## src/rtl/mem_bus_arb.sv

```systemverilog
// mem_bus_arb: shares the CPU's single system-bus master port between the
// instruction fetch unit (IFU) and the load/store unit (LSU).
// Each requester gets one pending slot that latches a command pulse. One
// transfer is on the bus at a time, with a request/ack handshake and an
// optional timeout. The stall (busy) signal of a requester stays high until
// its result is delivered.
// Optional feature: define BUSARB_RR_EN to select round-robin arbitration.
// When it is undefined (the default), the LSU has fixed priority over the IFU.
module mem_bus_arb #(
    parameter int ADDR_WIDTH = 32,
    parameter int DATA_WIDTH = 32,
    parameter int TMO_WIDTH  = 8,
    parameter int TMO_CYCLES = 255
) (
    input  logic                    clk,
    input  logic                    nrst,
    input  logic [ADDR_WIDTH-1:0]   i_ifu_addr,
    input  logic                    i_ifu_rd_cmd,
    output logic [DATA_WIDTH-1:0]   o_ifu_dat,
    output logic                    o_ifu_busy,
    output logic                    o_ifu_err_align,
    output logic                    o_ifu_err_bus,
    input  logic [ADDR_WIDTH-1:0]   i_lsu_addr,
    input  logic [DATA_WIDTH-1:0]   i_lsu_wdata,
    input  logic [DATA_WIDTH/8-1:0] i_lsu_be,
    input  logic                    i_lsu_rd_cmd,
    input  logic                    i_lsu_wr_cmd,
    output logic [DATA_WIDTH-1:0]   o_lsu_rdata,
    output logic                    o_lsu_busy,
    output logic                    o_lsu_err_bus,
    output logic [ADDR_WIDTH-1:0]   o_bus_addr,
    output logic [1:0]              o_bus_cmd,
    output logic [DATA_WIDTH-1:0]   o_bus_wdata,
    output logic [DATA_WIDTH/8-1:0] o_bus_be,
    input  logic [DATA_WIDTH-1:0]   i_bus_rdata,
    input  logic                    i_bus_ack,
    input  logic                    i_bus_err
);

    localparam int BE_WIDTH  = DATA_WIDTH / 8;
    localparam int BYTE_BITS = $clog2(BE_WIDTH);
    localparam int WADDR_W   = ADDR_WIDTH - BYTE_BITS;

    localparam logic [1:0] CMD_IDLE  = 2'b00;
    localparam logic [1:0] CMD_READ  = 2'b01;
    localparam logic [1:0] CMD_WRITE = 2'b10;

    localparam logic [TMO_WIDTH:0]   TMO_LIMIT = (TMO_WIDTH+1)'(TMO_CYCLES);
    localparam logic [TMO_WIDTH:0]   TMO_STEP  = (TMO_WIDTH+1)'(1);
    localparam logic [TMO_WIDTH-1:0] CNT_STEP  = TMO_WIDTH'(1);

    typedef enum logic [1:0] {
        IDLE,
        XFER_IFU,
        XFER_LSU,
        DONE
    } state_t;

    state_t state;

    // IFU pending slot (only word-aligned fetches reach it)
    logic               ifu_pend;
    logic [WADDR_W-1:0] ifu_waddr_q;

    // LSU pending slot
    logic                  lsu_pend;
    logic                  lsu_wr_q;
    logic [WADDR_W-1:0]    lsu_waddr_q;
    logic [DATA_WIDTH-1:0] lsu_wdata_q;
    logic [BE_WIDTH-1:0]   lsu_be_q;

    logic [TMO_WIDTH-1:0] tmo_cnt;

    logic ifu_slot_busy;
    logic lsu_slot_busy;
    logic ifu_accept;
    logic lsu_accept;
    logic ifu_misalign;
    logic lsu_cmd;
    logic can_grant;
    logic grant_ifu;
    logic grant_lsu;
    logic in_xfer;
    logic tmo_hit;
    logic xfer_end;
    logic xfer_fail;

    // The LSU byte offset only matters through the byte enables, so the bus sees the word address.
    logic lsu_offset_unused;
    assign lsu_offset_unused = ^i_lsu_addr[BYTE_BITS-1:0];

    // Command acceptance, stall generation and transfer-completion decode
    always_comb begin
        lsu_cmd       = i_lsu_rd_cmd | i_lsu_wr_cmd;
        ifu_misalign  = |i_ifu_addr[BYTE_BITS-1:0];
        ifu_slot_busy = ifu_pend | (state == XFER_IFU);
        lsu_slot_busy = lsu_pend | (state == XFER_LSU);
        ifu_accept    = i_ifu_rd_cmd & ~ifu_slot_busy;
        lsu_accept    = lsu_cmd & ~lsu_slot_busy;
        o_ifu_busy    = i_ifu_rd_cmd | ifu_slot_busy;
        o_lsu_busy    = lsu_cmd | lsu_slot_busy;
        can_grant     = (state == IDLE) || (state == DONE);
        in_xfer       = (state == XFER_IFU) || (state == XFER_LSU);
        tmo_hit       = (TMO_CYCLES != 0) && (({1'b0, tmo_cnt} + TMO_STEP) == TMO_LIMIT);
        xfer_end      = in_xfer & (i_bus_ack | i_bus_err | tmo_hit);
        xfer_fail     = i_bus_err | (tmo_hit & ~i_bus_ack);
    end

`ifdef BUSARB_RR_EN
    logic last_lsu;

    // Round-robin pick: when both slots are pending, the requester that was not granted last wins.
    always_comb begin
        grant_ifu = 1'b0;
        grant_lsu = 1'b0;
        if (can_grant) begin
            if (ifu_pend && lsu_pend) begin
                grant_ifu = last_lsu;
                grant_lsu = ~last_lsu;
            end else begin
                grant_ifu = ifu_pend;
                grant_lsu = lsu_pend;
            end
        end
    end

    // Record the last grant; after reset it counts as an IFU grant, so the LSU wins the first tie.
    always_ff @(posedge clk or negedge nrst) begin
        if (!nrst) begin
            last_lsu <= 1'b0;
        end else if (grant_lsu) begin
            last_lsu <= 1'b1;
        end else if (grant_ifu) begin
            last_lsu <= 1'b0;
        end
    end
`else
    // Fixed pick: the LSU is older in the pipeline, so it always wins to avoid deadlock.
    always_comb begin
        grant_lsu = can_grant & lsu_pend;
        grant_ifu = can_grant & ifu_pend & ~lsu_pend;
    end
`endif

    // Latch IFU fetch commands. Misaligned fetches never reach the bus and only raise a one-cycle alignment error.
    always_ff @(posedge clk or negedge nrst) begin
        if (!nrst) begin
            ifu_pend        <= 1'b0;
            ifu_waddr_q     <= '0;
            o_ifu_err_align <= 1'b0;
        end else begin
            o_ifu_err_align <= ifu_accept & ifu_misalign;
            if (grant_ifu) begin
                ifu_pend <= 1'b0;
            end else if (ifu_accept && !ifu_misalign) begin
                ifu_pend    <= 1'b1;
                ifu_waddr_q <= i_ifu_addr[ADDR_WIDTH-1:BYTE_BITS];
            end
        end
    end

    // Latch LSU load/store commands. A store wins if both pulses arrive together.
    always_ff @(posedge clk or negedge nrst) begin
        if (!nrst) begin
            lsu_pend    <= 1'b0;
            lsu_wr_q    <= 1'b0;
            lsu_waddr_q <= '0;
            lsu_wdata_q <= '0;
            lsu_be_q    <= '0;
        end else begin
            if (grant_lsu) begin
                lsu_pend <= 1'b0;
            end else if (lsu_accept) begin
                lsu_pend    <= 1'b1;
                lsu_wr_q    <= i_lsu_wr_cmd;
                lsu_waddr_q <= i_lsu_addr[ADDR_WIDTH-1:BYTE_BITS];
                lsu_wdata_q <= i_lsu_wdata;
                lsu_be_q    <= i_lsu_be;
            end
        end
    end

    // Bus FSM: drive the granted slot onto the bus, wait for ack/err/timeout, and register the result for one DONE cycle.
    always_ff @(posedge clk or negedge nrst) begin
        if (!nrst) begin
            state         <= IDLE;
            tmo_cnt       <= '0;
            o_bus_addr    <= '0;
            o_bus_cmd     <= CMD_IDLE;
            o_bus_wdata   <= '0;
            o_bus_be      <= '0;
            o_ifu_dat     <= '0;
            o_lsu_rdata   <= '0;
            o_ifu_err_bus <= 1'b0;
            o_lsu_err_bus <= 1'b0;
        end else begin
            o_ifu_err_bus <= 1'b0;
            o_lsu_err_bus <= 1'b0;
            case (state)
                IDLE, DONE: begin
                    if (grant_lsu) begin
                        state       <= XFER_LSU;
                        tmo_cnt     <= '0;
                        o_bus_addr  <= {lsu_waddr_q, {BYTE_BITS{1'b0}}};
                        o_bus_cmd   <= lsu_wr_q ? CMD_WRITE : CMD_READ;
                        o_bus_wdata <= lsu_wdata_q;
                        o_bus_be    <= lsu_be_q;
                    end else if (grant_ifu) begin
                        state       <= XFER_IFU;
                        tmo_cnt     <= '0;
                        o_bus_addr  <= {ifu_waddr_q, {BYTE_BITS{1'b0}}};
                        o_bus_cmd   <= CMD_READ;
                        o_bus_wdata <= '0;
                        o_bus_be    <= {BE_WIDTH{1'b1}};
                    end else begin
                        state     <= IDLE;
                        o_bus_cmd <= CMD_IDLE;
                    end
                end
                XFER_IFU, XFER_LSU: begin
                    tmo_cnt <= tmo_cnt + CNT_STEP;
                    if (xfer_end) begin
                        state     <= DONE;
                        o_bus_cmd <= CMD_IDLE;
                        if (state == XFER_IFU) begin
                            if (xfer_fail) begin
                                o_ifu_err_bus <= 1'b1;
                            end else begin
                                o_ifu_dat <= i_bus_rdata;
                            end
                        end else begin
                            if (xfer_fail) begin
                                o_lsu_err_bus <= 1'b1;
                            end else if (!lsu_wr_q) begin
                                o_lsu_rdata <= i_bus_rdata;
                            end
                        end
                    end
                end
                default: begin
                    state     <= IDLE;
                    o_bus_cmd <= CMD_IDLE;
                end
            endcase
        end
    end

endmodule

```

## config.mk

```make
export PLATFORM = ihp-sg13g2
export DESIGN_NAME = mem_bus_arb
export DESIGN_NICKNAME = d
export VERILOG_FILES = /design/src/rtl/mem_bus_arb.sv
export SDC_FILE = /design/constraint.sdc
export NUM_CORES = 1
export LEC_CHECK = 0
export BUFFER_PORTS_ARGS = -buffer_cell sg13g2_buf_2
export CAP_MARGIN = 20
export CORE_MARGIN = 25
export CORE_UTILIZATION = 53
export DETAILED_ROUTE_END_ITERATION = 16
export GPL_TIMING_DRIVEN = 0
export PLACE_DENSITY = 0.93
export SETUP_SLACK_MARGIN = 0.15
export SLEW_MARGIN = 20
export SYNTH_ARGS = -nofsm -noshare
export SYNTH_HDL_FRONTEND = slang
export SYNTH_SLANG_ARGS = --single-unit
```

## constraint.sdc

```tcl
create_clock -name clk -period 1.5 [get_ports clk]
set_input_delay 0.075 -clock clk [delete_from_list [all_inputs] [get_ports clk]]
set_output_delay 0.075 -clock clk [all_outputs]
set_load 0.05 [all_outputs]
```

After elaboration in Yosys (flattened, before gate mapping)

Index checks and enable logic that the tools add are counted.

Flip-flop bits (word level): 246
Input bits: 139
Output and inout port bits: 139
Logic and storage cells: 95

Add/sub/neg operators: 2
Equal/unequal tests: 6
Muxes and demuxes: 28
Bitwise gates (word level): 25
Reductions and logical operators: 16

Operators by type and width:

| operator              | count |
|---|---|
| $mux W32              | 4 |
| $mux W8               | 2 |
| $pmux W8 S2           | 1 |
| $mux W1               | 12 |
| $mux W2               | 5 |
| $add A8 B1 Y9 const B | 1 |
| $eq A9 B8 Y1 const B  | 1 |
| $not A1 Y1            | 9 |
| $add A8 B1 Y8 const B | 1 |
| $and A1 B1 Y1         | 8 |
| $mux W4               | 2 |
| $or A1 B1 Y1          | 8 |
| $pmux W2 S2           | 2 |
| $reduce_and A2 Y1     | 3 |
| $reduce_bool A2 Y1    | 3 |
| $reduce_or A2 Y1      | 3 |
| $reduce_and A5 Y1     | 1 |
| $eq A2 B2 Y1 const B  | 2 |
| $reduce_and A4 Y1     | 1 |
| $ne A3 B3 Y1 const B  | 1 |
| $eq A2 B1 Y1 const B  | 1 |
| $logic_not A2 Y1      | 1 |
| $logic_or A1 B1 Y1    | 2 |
| $ne A2 B2 Y1 const B  | 1 |
| 2 further kinds       | 2 |

Logic depth before layout (Yosys ltp)

Gate-level depths: netlist of run 1.

Depth after elaboration: 8
Depth in mapped cells: 8
Depth with buffers taken out: 4

Worst setup path before layout of run 1

No wires, ideal clock.

Path kind: register to register
Start: reg state[0]
End: reg lsu_wdata_q[31]
Setup time: 0.122 ns
Arrival time: 0.991 ns
Required time: 1.378 ns
Path slack: 0.387 ns
Stages on the path, launching flop included: 9
Buffers on the path: 4
Clock period less this slack: 1.113 ns
Path through: dfrbpq_1 buf_16 nand2b_2 and2_2 nor2b_2 buf_8 buf_16 buf_16 mux2_1

Longest elaborated chain between the ends: 5
Elaborated cells on any way between the ends: 10
Those cells by class: eq/ne: 2; bitwise: 5; reduce/logical: 3

Ends and longest elaborated chain:

| what                                                      | line    | RTL |
|---|---|---|
| start, declared                                           | 59      | `state_t state;` |
| start signal, assigned                                    | 186     | `state <= IDLE;` |
| start signal, assigned                                    | 202     | `state <= XFER_LSU;` |
| start signal, assigned                                    | 209     | `state <= XFER_IFU;` |
| $eq A2 B2 Y1 (tied with other cells)                      | 97      | `lsu_slot_busy = lsu_pend \| (state == XFER_LSU);` |
| $or A1 B1 Y1 / $logic_or A1 B1 Y1 (equally long branches) | 97, 102 |  |
| $not A1 Y1 / $and A1 B1 Y1 (equally long branches)        | 99, 140 |  |
| $and A1 B1 Y1 / $not A1 Y1 (equally long branches)        | --      |  |
| $reduce_and A2 Y1 (no line) (*)                           | --      |  |
| end signal, assigned                                      | 177     | `lsu_wdata_q <= i_lsu_wdata;` |
| end, declared                                             | 69      | `logic [DATA_WIDTH-1:0] lsu_wdata_q;` |

Every way passes the cells marked *; elsewhere a longest branch is shown, timed or not.
A chain may end at the register's enable or synchronous reset.

Final worst setup path of run 1

Start: reg state[0]
End: reg o_bus_addr[20]

Longest elaborated chain between the ends: 6
Elaborated cells on any way between the ends: 10
Those cells by class: eq/ne: 1; mux: 1; bitwise: 3; reduce/logical: 5

Ends and longest elaborated chain:

| what                                                    | line     | RTL |
|---|---|---|
| $eq A2 B2 Y1 / $logic_not A2 Y1 (equally long branches) | 102, 199 |  |
| $logic_or A1 B1 Y1                                      | 102      | `can_grant = (state == IDLE) \|\| (state == DONE);` |
| $and A1 B1 Y1 (2 in series)                             | 141      | `grant_ifu = can_grant & ifu_pend & ~lsu_pend;` |
| $reduce_bool A2 Y1 (no line)                            | --       |  |
| $reduce_and A2 Y1 (no line)                             | --       |  |
| end signal, assigned                                    | 204      | `o_bus_addr <= {lsu_waddr_q, {BYTE_BITS{1'b0}}};` |
| end signal, assigned                                    | 211      | `o_bus_addr <= {ifu_waddr_q, {BYTE_BITS{1'b0}}};` |
| end, declared                                           | 31       | `output logic [ADDR_WIDTH-1:0] o_bus_addr,` |

Parallel ways exist; a longest one is shown, timed or not.

==> results.txt, run 1 <==
----------------------------------------------------
[Outcome]
  Result of the run ... completed

[Clocking]
  Clock-pin slew on the worst setup and hold paths ... 0.03 ns
  Deepest clock path buffer count ... 3
  Number of buffers created by CTS ... 40
  Clock sink count ... 244
  CTS Root Cell ... sg13g2_buf_8
  TritonCTS clock tree ... built
  Htree depth ... 3
  Worst-Skew Late Latency ... 0.29 ns

[Worst setup path]
  Worst-case reg-to-reg path depth ... 9
  Worst-path maximum fanout ... 8
  Crit-path max cell delay ... 0.24 ns
  Worst path slowest cell ... sg13g2_buf_1
  Worst reg2reg endpoint ... o_bus_addr[20]$_DFFE_PN0P_
  Data required time at the worst endpoint ... 1.64 ns
  Arrival time of the worst setup path ... 1.48 ns
  Worst reg-to-reg setup slack ... 0.16 ns
  Top cell by count, worst path ... sg13g2_buf_1
  Ordered cell list for the critical path ... buf_16, xnor2_1, o21ai_1, buf_4, buf_8, buf_1, buf_1, a21oi_2, a22oi_1
  Kind of start point of the critical path ... flip-flop
  R2R Path Start ... state[0]$_DFFE_PN0P_
  Critical Path End Type ... flip-flop
  Crit Path Class ... flip-flop to flip-flop

[Detailed routing]
  Metal3 wire length ... 21600 um
  Sum of routed wire segments on Metal2 ... 27300 um
  Count of unresolved DRC violations after routing ... 0
  Vias per cell ... 6.48
  Initial DRC Count ... 680
  Routed wire length per instance ... 40.7 um
  Antenna violation net count after detailed routing ... 0
  Pre-Repair DR Iteration Count ... 4
  Routed Wire Length ... 51800 um
  Routed via count ... 8256
  Length of routed Metal4 wiring ... 2940 um

[Timing]
  Transition time at the pin with the least slew margin ... 0.283 ns
  Number of max-fanout violations in the final report ... 0
  RSZ-0062 raised after global routing ... yes
  Maximum clock rate ... 0.746 GHz
  Fin Clk Skew ... 0.00652 ns
  Final worst path period share ... 89.3%
  Fin crit period ... 1.34 ns
  Final hold violations ... 0
  Slew Viols, Final ... 0
  Final setup viols ... 0
  Worst rel slew slack ... 88.7%
  Worst hold slack ... 0.0281 ns

[Global route]
  Global-route wire length before repair ... 72500 um
  Global route overflow ... 0
  Number of antenna violations at the first check in global routing ... 0
  Pin count of the biggest net entering global routing ... 9
  Number of global-route vias before repair ... 8387
  Global-route usage over all layers ... 11.8%

[Yosys]
  Syn Area/Cell ... 24.8 um^2
  Sequential element share of the synthesized area ... 66.1%
  Most used flip-flop cell after synthesis ... sg13g2_dfrbpq_1
  Yosys warnings ... 1
  Mapped Area ... 18100 um^2
  Yosys cell types ... 35
  Synth Register Bits ... 244
  Synthesized netlist cell count ... 728

[Min path]
  Class of the tightest hold or removal check ... input port to flip-flop
  Worst Hold Path EP ... lsu_wr_q$_DFFE_PN0P_
  Hold Path Depth ... 3
  Launch point of the worst hold path ... i_lsu_rd_cmd

[Placement]
  Global placer's final weighted congestion ... 0.617
  Detailed placement HPWL ... 34400 um
  I/O Buffers ... 273

[Power]
  Leak pwr ... 784 nW
  Power after layout ... 31.9 mW
  Maximum resistive drop on vdd ... 17.6 mV
  Power per cell area ... 1250 nW/um^2

[Layout]
  Diode count ... 0
  Number of nets in the final layout ... 1413
  Filler cell count ... 1091
  Post-synthesis to final-layout area growth ... 41.6%
  Fraction of layout instances using a drive strength above 1 ... 32.3%

[Die]
  I/O pin cnt ... 278
  N_taps ... 0
  Placeable Area ... 33400 um^2
  Die footprint ... 55100 um^2
  Vertical extent of the die ... 235 um
  Width of the die ... 235 um
  Cell row count ... 48
  Initial Util ... 54.2%

[Flow run]
  Max-cap check violation count ... 0

----------------------------------------------------
[Yosys cell counts, types with 3 or more instances]
cell,instances,area (um^2)
sg13g2_mux2_1,153,2780
sg13g2_mux2_2,7,140
sg13g2_a22oi_1,67,727
sg13g2_o21ai_1,11,99.8
sg13g2_buf_1,8,58.1
sg13g2_buf_2,14,127
sg13g2_nand2_1,39,283
sg13g2_buf_16,5,227
sg13g2_buf_4,8,116
sg13g2_a21o_1,7,88.9
sg13g2_nor2_1,11,79.8
sg13g2_dfrbpq_1,244,12000
sg13g2_buf_8,13,307
sg13g2_nand3_1,3,27.2
sg13g2_a21oi_1,38,345
sg13g2_inv_1,73,397
[flip-flops by register name (all words and copies together) (netlist names), 2 cells and up]
register	flops
state	2
lsu_be_q	4
lsu_wdata_q	32
o_bus_addr	30
o_lsu_rdata	32
o_bus_be	4
o_bus_cmd	2
tmo_cnt	8
o_ifu_dat	32
ifu_waddr_q	30
lsu_waddr_q	30
o_bus_wdata	32
[what timing repair did]
action | 4_1_cts | 5_1_grt
resized for setup | 41 | 31
setup buffers | 7 | 10
hold buffers | 128 | 3
hold endpoints to repair | 157 | 3
pin swaps | 4 | 6
setup endpoints to repair | 161 | 124
gates cloned | 0 | 0
[worst max-delay path, delay by kind of cell, from the launching register on]
family	cells	cell delay (ns)
AOI/OAI and AO/OA	3	0.26
xor gates and xnor gates	1	0.11
buffers and inverters	5	0.63
DFF	1	0.19
[where the power goes]
group	total [mW]	internal [mW]	switching [mW]
Clock	5.46	3.54	1.92
Combinational	11.9	5.06	6.88
Sequential	14.5	13.2	1.27
Total	31.9	21.8	10.1
[how the worst max path moves through the flow]
stage                                     from                          end  slack (ns)  depth (start not counted)
final                     state[0]$_DFFE_PN0P_   o_bus_addr[20]$_DFFE_PN0P_        0.16                          9
after global routing      state[0]$_DFFE_PN0P_   o_bus_addr[20]$_DFFE_PN0P_         0.1                          9
after CTS                 state[0]$_DFFE_PN0P_  lsu_waddr_q[29]$_DFFE_PN0P_        0.15                         10
after detailed placement  state[0]$_DFFE_PN0P_  lsu_waddr_q[22]$_DFFE_PN0P_       -0.49                         10
after global placement                    nrst   o_bus_addr[23]$_DFFE_PN0P_       -1.63                          1
after floorplan           state[0]$_DFFE_PN0P_  lsu_wdata_q[31]$_DFFE_PN0P_        0.39                          8
[per-layer routing]
layer / global-route usage, % / vias up / part of all wire [%]
Metal1: - / 3814 / -
Metal2: 30.7 / 4079 / 53
Metal3: 17.4 / 363 / 42
Metal4: 0.827 / 0 / 5.7
Metal5: 0 / - / 0
[layout make-up]
| cell class | instances | area [um^2] | share of cell area (%) |
|---|---|---|---|
| Buffer | 48 | 885 | 3.46 |
| Clock buffer | 41 | 1660 | 6.50 |
| Clock inverter | 1 | 10.9 | 0.0425 |
| Inverter | 74 | 406 | 1.59 |
| Multi-Input combinational cell | 361 | 4920 | 19.2 |
| Sequential cell | 244 | 12000 | 46.7 |
| Tie cell | 2 | 14.5 | 0.0567 |
| Timing Repair Buffer | 503 | 5750 | 22.4 |
[logic make-up (layout without fill, tap and decap cells)]
logic type,Yosys count,in the layout,share of synthesized area (%)
other cells,1,2,0.0401
mux,160,160,16.1
buf+inv,122,667,6.85
xor+xnor,2,2,0.161
simple gates,75,75,3.67
compound gates,124,124,7.05
flops,244,244,66.1
[placed cells by master (no fill, tap or decap), types with 2 or more instances in the layout]
cell,instances
sg13g2_a22oi_1,67
sg13g2_buf_8,33
sg13g2_mux2_2,7
sg13g2_inv_1,72
sg13g2_dlygate4sd3_1,131
sg13g2_a21oi_1,32
sg13g2_and4_1,2
sg13g2_nor2_2,2
sg13g2_nor2_1,11
sg13g2_mux2_1,153
sg13g2_buf_1,78
sg13g2_nand2b_1,2
sg13g2_nor3_2,2
sg13g2_nand2_1,39
sg13g2_and3_1,2
sg13g2_dfrbpq_1,243
sg13g2_a21oi_2,6
sg13g2_buf_16,43
sg13g2_inv_2,2
sg13g2_nand2b_2,2
sg13g2_tielo,2
sg13g2_a21o_1,7
sg13g2_o21ai_1,11
sg13g2_nor2b_2,2
sg13g2_buf_4,14
sg13g2_buf_2,293
sg13g2_nand3_1,3
sg13g2_and2_1,2
[per-stage QoR]
step | instances | area, um^2 | utilization, % | setup WS (ns) | TNS, ns
5_1_grt | 1274 | 25600 | 76.8 | 0.0985 | 0
3_3_place_gp | 1002 | 20600 | 61.7 | -1.63 | -382.00
3_5_place_dp | 1084 | 21200 | 63.5 | -0.490 | -24.07
2_1_floorplan | 729 | 18100 | - | 0.387 | 0
4_1_cts | 1261 | 25200 | 75.5 | 0.151 | 0
6_report | 1274 | 25600 | 76.8 | 0.160 | 0
(Power assumes the default switching activity.)
==> run 2: changes to the inputs <==
ABC_AREA = 1   (was unset)
==> run 2 against run 1 <==
Hold slack improved by 0.0044 ns. Maximum frequency decreased by 1.3%. Sequential cell count unchanged. First-iteration DRC count increased by 69%. Global-route usage increased by 1.6 points. Via count increased by 23%. Critical endpoint is now o_bus_wdata[30]$_DFFE_PN0P_.
==> results.txt, run 2 <==
----------------------------------------------------
[Worst setup path]
  Worst path slowest cell ... sg13g2_dfrbpq_2
  Critical path launch point ... state[1]$_DFFE_PN0P_
  Worst-case reg-to-reg path depth ... 11 (+2)
  Crit Path Class ... flip-flop to flip-flop
  Endpoint of the most critical setup path ... o_bus_wdata[30]$_DFFE_PN0P_
  Crit-path max cell delay ... 0.19 ns (-0.05 ns)
  R2R Path Start ... state[1]$_DFFE_PN0P_
  Ordered cell list for the critical path ... nor2b_2, buf_2, nor2_2, buf_2, nand2_2, buf_8, buf_8, buf_2, buf_8, nand2_1, o21ai_1
  Worst-path maximum fanout ... 8 (unchanged)
  Kind of start point of the critical path ... flip-flop
  Worst reg-to-reg setup slack ... 0.14 ns (-0.02 ns)
  Worst reg2reg endpoint ... o_bus_wdata[30]$_DFFE_PN0P_
  Arrival time of the worst setup path ... 1.49 ns (about the same)
  Critical Path End Type ... flip-flop
  Data required time at the worst endpoint ... 1.63 ns (about the same)
  Stages on worst setup path ... 11 (+2)
  Buf/Inv on CP ... 6 (+1)
  Top cell family by delay on the critical path ... buffers and inverters

[Layout]
  Final core utilization ... 76.4% (-0.32 points)
  Diode count ... 0 (unchanged)
  Layout Cell Area excl Fill ... 25500 um^2 (-0.41%)
  Leading cell type in the layout, fill and taps excluded ... sg13g2_buf_2
  Fraction of layout instances using a drive strength above 1 ... 27.7% (-4.5 points)
  Post-synthesis to final-layout area growth ... 41.1%
  Number of nets in the final layout ... 1650 (+17%)
  Highest-count cells in the layout ignoring fill and taps ... sg13g2_buf_2, sg13g2_dfrbpq_1, sg13g2_nand2_1, sg13g2_o21ai_1, sg13g2_dlygate4sd3_1

[Timing]
  Fin Clk Skew ... 0.00908 ns (+0.00257 ns)
  Number of max-fanout violations in the final report ... 0 (unchanged)
  Worst rel slew slack ... 88.9% (+0.20 points)
  Final setup viols ... 0 (unchanged)
  Setup TNS ... 0 ns (unchanged)
  Fin crit period ... 1.36 ns (+0.0174 ns)
  Transition time at the pin with the least slew margin ... 0.278 ns (-0.00497 ns)
  Final hold violations ... 0 (unchanged)
  Slew Viols, Final ... 0 (unchanged)
  RSZ-0062 raised after global routing ... yes
  Final worst path period share ... 90.5% (+1.2 points)
  Maximum clock rate ... 0.737 GHz (-1.3%)

[Die]
  N_taps ... 0 (unchanged)
  Initial Util ... 54.2% (about the same)
  Width of the die ... 235 um (about the same)
  Cell row count ... 48 (unchanged)
  Vertical extent of the die ... 235 um (about the same)
  Placeable Area ... 33400 um^2 (unchanged)
  Die footprint ... 55100 um^2 (about the same)
  I/O pin cnt ... 278 (unchanged)

[Yosys]
  Most used flip-flop cell after synthesis ... sg13g2_dfrbpq_1
  Syn Area/Cell ... 18.8 um^2 (-24%)
  Largest family of logic cells by synthesized area ... compound AO/OA/AOI/OAI gates
  Synth cell count leaders ... sg13g2_dfrbpq_1, sg13g2_nand2_1, sg13g2_o21ai_1
  Area share of and/or/nand/nor cells after synthesis ... 11.6% (+8.0 points)
  Share of the synthesized netlist area taken by xor and xnor gates ... 0.0803% (-0.080 points)
  Compound-gate portion of the synthesized area ... 11.8% (+4.8 points)
  Biggest area contributors in the synthesized netlist ... sg13g2_dfrbpq_1, sg13g2_o21ai_1, sg13g2_nand2_1, sg13g2_a21oi_1, sg13g2_nor2_1
  Multiplexer area fraction after synthesis ... 3.71% (-12 points)
  Library cell occupying the most area in the post-synthesis netlist ... sg13g2_dfrbpq_1
  Synth Register Bits ... 244 (unchanged)
  Yosys warnings ... 1 (unchanged)
  Sequential element share of the synthesized area ... 66.1% (about the same)
  Mapped Area ... 18100 um^2 (about the same)
  Most numerous cell in the Yosys netlist ... sg13g2_dfrbpq_1
  Area share of the largest cell type after synthesis ... 66.1% (about the same)
  Yosys cell types ... 28 (-20%)
  Synthesized netlist cell count ... 960 (+32%)

[Power]
  Net Switching ... 10.5 mW (+4.3%)
  Power per cell area ... 1210 nW/um^2 (-3.0%)
  Share of total power in combinational logic ... 36.4% (-1.0 points)
  Power after layout ... 30.8 mW (-3.4%)
  Clock network fraction of design power ... 18.0% (+0.9 points)
  Maximum resistive drop on vdd ... 11.5 mV (-35%)
  Internal Pwr Total ... 20.3 mW (-7.0%)
  Sw frac ... 34.1% (+2.5 points)
  Leak pwr ... 771 nW (-1.7%)
  Reg power frac ... 45.7% (+0.3 points)

[Global route]
  Number of global-route vias before repair ... 9704 (+16%)
  Number of antenna violations at the first check in global routing ... 0 (unchanged)
  Global route overflow ... 0 (unchanged)
  Pin count of the biggest net entering global routing ... 9 (unchanged)
  Global-route usage over all layers ... 13.5% (+1.6 points)
  Global-route wire length before repair ... 82500 um (+14%)

[Outcome]
  Result of the run ... completed

[Detailed routing]
  Vias per cell ... 6.75 (+4.1%)
  Initial DRC Count ... 1146 (+69%)
  Count of unresolved DRC violations after routing ... 0 (unchanged)
  Routed Wire Length ... 60300 um (+16%)
  Pre-Repair DR Iteration Count ... 5 (+1)
  Antenna violation net count after detailed routing ... 0 (unchanged)
  Routed wire length per instance ... 39.9 um (-1.9%)
  Routed via count ... 10194 (+23%)

[Placement]
  Instance area at placement ... 21200 um^2 (+0.36%)
  Detailed placement HPWL ... 36500 um (+6.1%)
  Global placer's final weighted congestion ... 0.620 (+0.49%)
  I/O Buffers ... 273 (unchanged)

[Flow run]
  Max-cap check violation count ... 0 (unchanged)

[Clocking]
  Htree depth ... 3 (unchanged)
  Clock-pin slew on the worst setup and hold paths ... 0.03 ns (about the same)
  TritonCTS clock tree ... built
  Deepest clock path buffer count ... 3 (unchanged)
  CTS Root Cell ... sg13g2_buf_8
  Clock sink count ... 244 (unchanged)
  Number of buffers created by CTS ... 40 (unchanged)
  Worst-Skew Late Latency ... 0.29 ns (about the same)

[Min path]
  Class of the tightest hold or removal check ... input port to flip-flop

----------------------------------------------------
## run 2: cell types whose count changed after synthesis, moves of 58 or more
cell,before,now
sg13g2_nor2_1,11,96
sg13g2_mux2_1,153,37
sg13g2_a22oi_1,67,4
sg13g2_o21ai_1,11,133
sg13g2_a21oi_1,38,96
sg13g2_nand2_1,39,138
## run 2: what timing repair did
action                                  in CTS  in global routing
endpoints found under the setup margin     113                170
hold endpoints to repair                   153                  1
gates cloned                                 0                  0
setup buffers                                6                  7
pin swaps                                    3                 12
hold buffers                               127                  1
resized for setup                           36                 56
## run 2: worst min-delay path: cells and delay by family
kind                   cells  cell delay [ns]
buffers and inverters      1             0.06
and+or+nand+nor            2             0.15
## run 2: stage by stage
stage                     worst slack, ns  hold slack, ns  instances
final                               0.143          0.0326       1511
after global routing               0.0835          0.0275       1511
after CTS                           0.131         0.00283       1503
after detailed placement           -0.223           0.256       1328
after global placement              -1.63           0.249       1234
after floorplan                     0.531           0.172        961
## run 2: cell type report
type	instances	area [um^2]
sequential	244	12000
timing repair buffer	508	5680
buffer	55	577
inverter	114	635
clock inverter	1	10.9
clock buffer	41	1660
tie	2	14.5
fill	1131	7860
multi-input combinational	546	4960
## run 2: worst min-delay path by stage
| stage | to | startpoint | cells past startpoint |
|---|---|---|---|
| floorplan | ifu_pend$_DFFE_PN0P_ | nrst | 0 |
| finish | o_ifu_err_align$_DFF_PN0_ | i_ifu_addr[1] | 3 |
| global placement | lsu_wdata_q[26]$_DFFE_PN0P_ | i_lsu_wdata[26] | 3 |
| detailed placement | lsu_be_q[2]$_DFFE_PN0P_ | i_lsu_be[2] | 3 |
| global route | o_ifu_dat[7]$_DFFE_PN0P_ | i_bus_rdata[7] | 3 |
| CTS | o_ifu_dat[7]$_DFFE_PN0P_ | i_bus_rdata[7] | 3 |
## run 2: cells by family (layout without fill, tap and decap cells)
family | after synthesis | in the layout
buffers and inverters | 169 | 719
multiplexers | 37 | 37
AO/OA/AOI/OAI | 234 | 234
XOR/XNOR | 1 | 1
other | 1 | 2
AND/OR/NAND/NOR | 274 | 274
flip-flops | 244 | 244
## run 2: layer usage
metal	GRT usage, %	wire length [um]	vias to the layer above
Metal5	0	53	-
Metal4	2.03	6540	8
Metal1	-	-	4405
Metal2	34.7	29700	4991
Metal3	19.0	24000	790
## run 2: power by group through the flow
| stage | Clock [mW] | Combinational, mW | Sequential (mW) |
|---|---|---|---|
| final | 5.53 | 11.2 | 14.1 |
| after CTS | 5.44 | 10.0 | 13.8 |
| after detailed placement | 0 | 9.33 | 13.9 |
| after floorplan | 0 | 3.61 | 16.1 |
| after global placement | 0 | 8.60 | 13.8 |
| after global routing | 5.75 | 11.8 | 14.2 |
==> run 3: changes to the inputs <==
CORE_ASPECT_RATIO = 1.1   (was unset)
==> run 3 against run 2 <==
Cell count increased by 0.26%. Utilization increased by 0.76 points. Maximum frequency rose by 1.7%. Sequential cell count unchanged. Routed wire length decreased by 3.2%. Clock power about the same.
==> results.txt, run 3 (synthesized netlist as in run 2, its figures left out) <==
----------------------------------------------------
[Die]
  Cell row count ... 50 (+4.2%)
  Width of the die ... 226 um (-3.7%)
  Die footprint ... 55100 um^2 (about the same)
  N_taps ... 0 (unchanged)
  Initial Util ... 54.6% (+0.40 points)
  Vertical extent of the die ... 244 um (+3.8%)
  I/O pin cnt ... 278 (unchanged)
  Placeable Area ... 33100 um^2 (-0.73%)

[Timing]
  Final setup viols ... 0 (unchanged)
  Final worst path period share ... 88.9% (-1.5 points)
  Fin Clk Skew ... 0.00669 ns (-0.00239 ns)
  Fin crit period ... 1.33 ns (-0.0231 ns)
  Transition time at the pin with the least slew margin ... 0.298 ns (+0.0196 ns)
  Maximum clock rate ... 0.750 GHz (+1.7%)
  Setup TNS ... 0 ns (unchanged)
  Worst hold slack ... 0.0364 ns (+0.00382 ns)
  Number of max-fanout violations in the final report ... 0 (unchanged)
  Final hold violations ... 0 (unchanged)
  Slew Viols, Final ... 0 (unchanged)
  Worst rel slew slack ... 88.1% (-0.78 points)
  RSZ-0062 raised after global routing ... yes

[Worst setup path]
  Data required time at the worst endpoint ... 1.66 ns (+0.03 ns)
  R2R Path Start ... state[0]$_DFFE_PN0P_
  Critical Path End Type ... flip-flop
  Worst reg2reg endpoint ... o_bus_addr[25]$_DFFE_PN0P_
  Endpoint of the most critical setup path ... o_bus_addr[25]$_DFFE_PN0P_
  Kind of start point of the critical path ... flip-flop
  Worst reg-to-reg setup slack ... 0.17 ns (+0.02 ns)
  Arrival time of the worst setup path ... 1.50 ns (about the same)
  Worst-path maximum fanout ... 8 (unchanged)
  Crit Path Class ... flip-flop to flip-flop
  Critical path launch point ... state[0]$_DFFE_PN0P_
  Worst-case reg-to-reg path depth ... 13 (+2)

[Power]
  Net Switching ... 10.3 mW (-1.6%)
  Reg power frac ... 45.7% (about the same)
  Sw frac ... 33.7% (-0.43 points)
  Maximum resistive drop on vdd ... 17.1 mV (+49%)
  Internal Pwr Total ... 20.4 mW (+0.30%)
  Leak pwr ... 751 nW (-2.6%)
  Share of total power in combinational logic ... 36.3% (about the same)
  Clock network fraction of design power ... 18.0% (about the same)
  Power per cell area ... 1200 nW/um^2 (-0.60%)

[Placement]
  Instance area at placement ... 21200 um^2 (about the same)
  I/O Buffers ... 273 (unchanged)
  Detailed placement HPWL ... 36200 um (-1.0%)
  Global placer's final weighted congestion ... 0.621 (+0.18%)

[Clocking]
  Deepest clock path buffer count ... 3 (unchanged)
  Number of buffers created by CTS ... 40 (unchanged)
  TritonCTS clock tree ... built
  Worst-Skew Late Latency ... 0.29 ns (about the same)
  CTS Root Cell ... sg13g2_buf_8
  Htree depth ... 3 (unchanged)
  Clock sink count ... 244 (unchanged)
  Clock-pin slew on the worst setup and hold paths ... 0.03 ns (about the same)

[Detailed routing]
  Count of unresolved DRC violations after routing ... 0 (unchanged)
  Antenna violation net count after detailed routing ... 0 (unchanged)
  Routed Wire Length ... 58400 um (-3.2%)
  Routed via count ... 9921 (-2.7%)
  Vias per cell ... 6.55 (-2.9%)
  Routed wire length per instance ... 38.5 um (-3.5%)
  Pre-Repair DR Iteration Count ... 5 (unchanged)
  Initial DRC Count ... 989 (-14%)

[Global route]
  Global route overflow ... 0 (unchanged)
  Pin count of the biggest net entering global routing ... 11 (+2)
  Number of global-route vias before repair ... 9696 (-0.082%)
  Global-route wire length before repair ... 82300 um (-0.24%)
  Number of antenna violations at the first check in global routing ... 0 (unchanged)
  Global-route usage over all layers ... 13.5% (+0.088 points)

[Layout]
  Filler cell count ... 1111 (-1.8%)
  Layout Cell Area excl Fill ... 25600 um^2 (+0.26%)
  Number of nets in the final layout ... 1654 (+0.24%)
  Highest-count cells in the layout ignoring fill and taps ... sg13g2_buf_2, sg13g2_dfrbpq_1, sg13g2_nand2_1, sg13g2_o21ai_1, sg13g2_dlygate4sd3_1
  Diode count ... 0 (unchanged)
  Post-synthesis to final-layout area growth ... 41.4%
  Leading cell type in the layout, fill and taps excluded ... sg13g2_buf_2
  Fraction of layout instances using a drive strength above 1 ... 27.7% (about the same)

[Flow run]
  Max-cap check violation count ... 0 (unchanged)

[Min path]
  Hold Path Depth ... 3 (unchanged)
  Class of the tightest hold or removal check ... input port to flip-flop

[Outcome]
  Result of the run ... completed

----------------------------------------------------
## run 3: layout make-up
cell class / count / area (um^2) / share of cell area [%]
timing repair buffer: 512 / 5680 / 22.2
tie: 2 / 14.5 / 0.0568
sequential: 244 / 12000 / 46.8
clock buffer: 41 / 1660 / 6.51
multi-input combinational: 546 / 4980 / 19.5
clock inverter: 1 / 10.9 / 0.0426
buffer: 55 / 633 / 2.48
inverter: 114 / 635 / 2.48
## run 3: power groups by stage
stage	registers [mW]	logic (mW)	clock network [mW]
after floorplan	16.1	3.61	0
after global placement	13.8	8.60	0
after detailed placement	13.9	9.33	0
after CTS	13.8	10.0	5.42
after global routing	14.2	11.8	5.72
final	14.0	11.1	5.52
## run 3: stage by stage
step	cells	power, mW	utilization, %	setup slack [ns]
floorplan	961	19.7	-	0.531
global placement	1234	22.4	62.1	-1.72
detailed placement	1327	23.2	64.1	-0.259
CTS	1507	29.3	76.2	0.133
global route	1515	31.7	77.2	0.0682
finish	1515	30.7	77.2	0.166
## run 3: what timing repair did
action                                  in CTS  in global routing
endpoints found under the setup margin     107                166
resized for setup                           42                 57
endpoints found under the hold margin      152                  1
pin swaps                                    3                 10
setup buffers                               11                  6
hold buffers                               127                  1
## run 3: worst min-delay path by stage
stage,startpoint,slack (ns),endpoint
3_5_place_dp,i_lsu_wdata[1],0.25,lsu_wdata_q[1]$_DFFE_PN0P_
5_1_grt,i_bus_rdata[31],0.02,o_lsu_rdata[31]$_DFFE_PN0P_
4_1_cts,i_ifu_addr[29],0.0006,ifu_waddr_q[27]$_DFFE_PN0P_
3_3_place_gp,i_lsu_wdata[22],0.25,lsu_wdata_q[22]$_DFFE_PN0P_
2_1_floorplan,nrst,0.17,ifu_pend$_DFFE_PN0P_
6_report,i_bus_rdata[31],0.04,o_lsu_rdata[31]$_DFFE_PN0P_
## run 3: layer usage
layer / wire (um) / track usage [%] / vias up
Metal4: 5870 / 2.14 / 12
Metal5: 55 / 0 / -
Metal3: 23600 / 18.9 / 667
Metal2: 28800 / 35.3 / 4835
Metal1: - / - / 4407
## run 3: worst max-delay path, stage by stage, from the launching register on
cell and delay [ns]:
sg13g2_dfrbpq_2 0.20, sg13g2_inv_2 0.04, sg13g2_nor2_2 0.10, sg13g2_buf_1 0.11
sg13g2_nor2_2 0.05, sg13g2_buf_2 0.10, sg13g2_nand2_2 0.05, sg13g2_buf_8 0.08
sg13g2_buf_8 0.09, sg13g2_inv_8 0.05, sg13g2_buf_8 0.08, sg13g2_buf_8 0.08
sg13g2_nor2_1 0.12, sg13g2_a21oi_1 0.07
